--- src/rtl/forward_scoreboard.sv ---
// Forwarding and load-use hazard unit: shadows in-flight register writes from EX to WB,
// picks operand forwarding sources in ID and registers them into EX, and counts stall cycles.
module forward_scoreboard #(
  parameter int unsigned NREAD      = 2,
  parameter int unsigned DEPTH      = 3,
  parameter int unsigned LOAD_STAGE = 2,
  parameter int unsigned SELW       = $clog2(DEPTH)
) (
  input  logic                  CLK,
  input  logic                  RST,
  input  logic                  en,
  input  logic                  flush,
  input  logic                  id_valid,
  input  logic [NREAD*5-1:0]    id_rsel,
  input  logic [4:0]            id_wsel,
  input  logic                  id_regwr,
  input  logic                  id_memrd,
  output logic                  stall,
  output logic                  ex_valid,
  output logic [NREAD*SELW-1:0] ex_fwd_sel,
  output logic [15:0]           stall_cnt
);

  typedef struct packed {
    logic       valid;
    logic [4:0] wsel;
    logic       regwr;
    logic       isload;
  } shadow_t;

  shadow_t                 p [1:DEPTH];
  shadow_t                 id_entry;
  logic [NREAD*SELW-1:0]   fwd_sel_d;
  logic [NREAD-1:0]        hazard;
  logic                    take;

  // Scan oldest-to-youngest so the youngest match overwrites; p[DEPTH] is never
  // consulted because the register file is write-before-read.
  always_comb begin
    fwd_sel_d = '0;
    hazard    = '0;
    for (int unsigned i = 0; i < NREAD; i++) begin
      for (int unsigned k = DEPTH - 1; k >= 1; k--) begin
        if (p[k].valid && p[k].regwr && (p[k].wsel == id_rsel[5*i +: 5]) &&
            (id_rsel[5*i +: 5] != 5'd0)) begin
          fwd_sel_d[SELW*i +: SELW] = SELW'(k);
          hazard[i]                 = p[k].isload && (k < LOAD_STAGE);
        end
      end
    end
  end

  always_comb begin
    stall    = id_valid && !flush && (|hazard);
    take     = id_valid && !flush && !stall;
    id_entry = '{valid: 1'b1, wsel: id_wsel, regwr: id_regwr, isload: id_memrd};
  end

  always_ff @(posedge CLK) begin
    if (RST) begin
      for (int unsigned k = 1; k <= DEPTH; k++) begin
        p[k] <= '0;
      end
      ex_fwd_sel <= '0;
      stall_cnt  <= '0;
    end else if (en) begin
      for (int unsigned k = DEPTH; k >= 2; k--) begin
        p[k] <= p[k-1];
      end
      p[1]       <= take ? id_entry : '0;
      ex_fwd_sel <= take ? fwd_sel_d : '0;
      if (stall && (stall_cnt != '1)) begin
        stall_cnt <= stall_cnt + 16'd1;
      end
    end
  end

  assign ex_valid = p[1].valid;

endmodule

--- config.mk ---
export PLATFORM = asap7
export DESIGN_NAME = forward_scoreboard
export DESIGN_NICKNAME = d
export VERILOG_FILES = /design/src/rtl/forward_scoreboard.sv
export SDC_FILE = /design/constraint.sdc
export NUM_CORES = 1
export LEC_CHECK = 0
export BUFFER_PORTS_ARGS = -buffer_cell BUFx2_ASAP7_75t_R
export CORE_MARGIN = 1.5
export CORE_UTILIZATION = 40
export CORNER = TC
export DETAILED_ROUTE_END_ITERATION = 10
export SETUP_SLACK_MARGIN = 15.0
export SLEW_MARGIN = 20
export SYNTH_ARGS = -nofsm -noshare
export SYNTH_HDL_FRONTEND = slang
export SYNTH_SLANG_ARGS = --single-unit
export TNS_END_PERCENT = 10
--- constraint.sdc ---
# times in ps, capacitances in fF
create_clock -name CLK -period 780 [get_ports CLK]
set_clock_uncertainty 20 [all_clocks]
set_input_delay 117 -clock CLK [delete_from_list [all_inputs] [get_ports CLK]]
set_output_delay 117 -clock CLK [all_outputs]
set_load 2 [all_outputs]
==> impl_metrics.toml <==
[floorplanning]
start_util_pct = 41.0
rows = 32
coreArea_um2 = 75.6
io_pins = 44
dieArea_um2 = 139
die_x_um = 11.8
die_h_um = 11.8

[synthesis]
synth_ff_type = "DFFHQNx1"
synth-async-reset-ratio_pct = 0
syn-num-nets = 254
yosysTopAreaCellShare_pct = 32.9
syn_area_per_cell_um2 = 0.134
netlist_instances = 232
yosys_register_bits = 35
synth_common_cells = "INVx1 (36), DFFHQNx1 (35), XOR2x2 (20)"
yosysMostFrequentCell = "INVx1"
synth_top_area_cell = "DFFHQNx1"
yosysSeqAreaShare_pct = 32.9
synth_warnings = 1
syn_area_um2 = 31.0
yosys.cell_types.count = 33
ys_top_cells_by_area = "DFFHQNx1 (33%), XOR2x2 (10%), INVx1 (5.1%)"

[layout]
finalNonFillerCells = 335
drive_gt1_share_pct = 39.1
syn_to_final_growth_pct = 14.1
diodes = 0
nets = 293

[global_route]
grtUsageTotal_pct = 5.85
gr-usage-m3_pct = 10.9
grt-ovfl-total = 0
grt_pass1_wl_mm = 1.03
grt_start_max_net_pins = 28
use_m2_pct = 13.4
gr-max-usage-layer = "M2"
grt_pass1_vias = 2117
m4_usage_pct = 2.43

[min_path]
hold_class = "reg2reg"
hold_start = "ex_fwd_sel[1]"

[clocking]
cts_sinks = 35
ctsResizeCount = 0
numCtsBuffers = 5
clkSlewWorstSetupHoldPaths_ps = 34
cts_root_buf = "BUFx2"
clockBufferDepth = 2
hold_buffers = 0
clk_latency_ps = 52
htree_num_levels = 2
cts_tree = "built"
cts_setup_buffers = 0

[routing]
wl_per_cell_um = 1.96
drtIter0Drc = 63
dr.pass1.iters = 4
vias = 2280
m2_length_um = 272
drc_errors = 0
via_per_inst = 6.81
wirelength_um = 657
drtAntennaViolNets = 0
wl_m4_um = 52
wl_m3_um = 302

[pwr]
p_leak_nw = 28.8
peakVddDrop_mv = 0.666
powerDensity_nw_per_um2 = 2620

[sta]
final_hold_viol_count = 0
fmax_mhz = 2020
setup_tns_ps = 0
setup_viol = 0
fin_ws_ps = 285
tightest_slew_ps = 170
slew_headroom_pct = 47.0
min_period_ps = 495
finalMaxSlewViolations = 0
rsz0062_at_grt = "false"
final.period_utilization_pct = 63.5

[placement]
place.gp.congestion = 0.525
placedCellCount = 328
place.detailed.hpwl_um = 510
portBuffers = 43
dp_slack_ps = 286

[setup_path]
crit_arrival_ps = 358
rr_startpoint = "p[1][5]"
cp_max_fo = 17
crit_start = "id_rsel[3]"
critPathCaptureType = "output pin"
start_kind = "input pin"
criticalPathCategory = "in2out"
worst_ep_required_time_ps = 643

[outcome]
status = "complete, no violations"

[run]
max_cap_viol_count = 0
==> worst max-delay path: stages <==
cell and delay [ps]:
BUFx2 20, OR5x1 53, AND5x2 39, AO22x2 56, NAND2x1 36, INVx1 12
BUFx2 23
==> cells by family (layout without fill, tap and decap cells) <==
kind of cell,count (synthesis),after routing,synth area share (%)
buffers and inverters,47,86,8.80
DFF,35,35,32.9
AOI/OAI and AO/OA,49,49,21.0
xor gates and xnor gates,20,20,10.4
and+or+nand+nor,81,81,26.9
==> sequential cells by signal, indices dropped and copies added (netlist names) <==
register,cells
p,15
stall_cnt,16
ex_fwd_sel,4
==> final timing paths <==
kind	endpoint	slack, ps	cells after the start
max reg2reg	stall_cnt[5]	452	5
min	ex_fwd_sel[1]	43	2
max	stall	285	7
min reg2reg	ex_fwd_sel[1]	43	2
==> layout make-up <==
cell class,count,area (um2)
inverters,36,1.57
clock inverters,1,0.0729
repair buffers,43,3.13
multi-input cells,150,18.1
clock buffers,6,0.437
well taps,64,1.87
flip-flops and latches,35,10.2
fillers,418,40.2
==> power breakdown <==
part	total [mW]	switching, mW	internal (mW)
registers	0.0546	0.000944	0.0537
logic	0.0120	0.00542	0.00654
clock network	0.0261	0.0177	0.00835
total	0.0927	0.0241	0.0686
==> cell usage in the layout (no fill, tap or decap), types with 3 or more instances in the layout <==
| cell type | synthesis | layout |
|---|---|---|
| AO32x1 | 9 | 9 |
| NOR2x1 | 10 | 10 |
| AND3x1 | 11 | 11 |
| AOI21x1 | 3 | 3 |
| OR3x1 | 8 | 8 |
| INVx1 | 36 | 36 |
| OR4x1 | 7 | 7 |
| AO31x2 | 6 | 6 |
| BUFx2 | 7 | 49 |
| OR5x1 | 8 | 8 |
| OA211x2 | 11 | 11 |
| AND4x1 | 11 | 11 |
| OA31x2 | 3 | 3 |
| DFFHQNx1 | 35 | 35 |
| NAND2x1 | 11 | 11 |
| XOR2x2 | 20 | 20 |
| AO21x1 | 7 | 7 |
| AND5x1 | 5 | 5 |
| OA21x2 | 6 | 6 |
==> layer usage <==
layer / up-vias / part of all wire (%)
M6: 0 / 0
M3: 126 / 46
M1: 920 / -
M2: 1203 / 41
M7: - / 0
M5: 0 / 4.6
M4: 31 / 7.9
==> through the flow <==
| step | hold slack (ps) | area [um2] | total power [mW] | util [%] |
|---|---|---|---|---|
| CTS | 43.2 | 35.3 | 0.0931 | 46.8 |
| global route | 46.5 | 35.3 | 0.0952 | 46.8 |
| global placement | 43.2 | 34.8 | 0.0689 | 46.1 |
| finish | 42.8 | 35.3 | 0.0927 | 46.8 |
| floorplan | 38.4 | 31.0 | 0.0658 | - |
| detailed placement | 43.8 | 34.8 | 0.0690 | 46.1 |
Note: power is estimated with default switching activity, not from simulation.
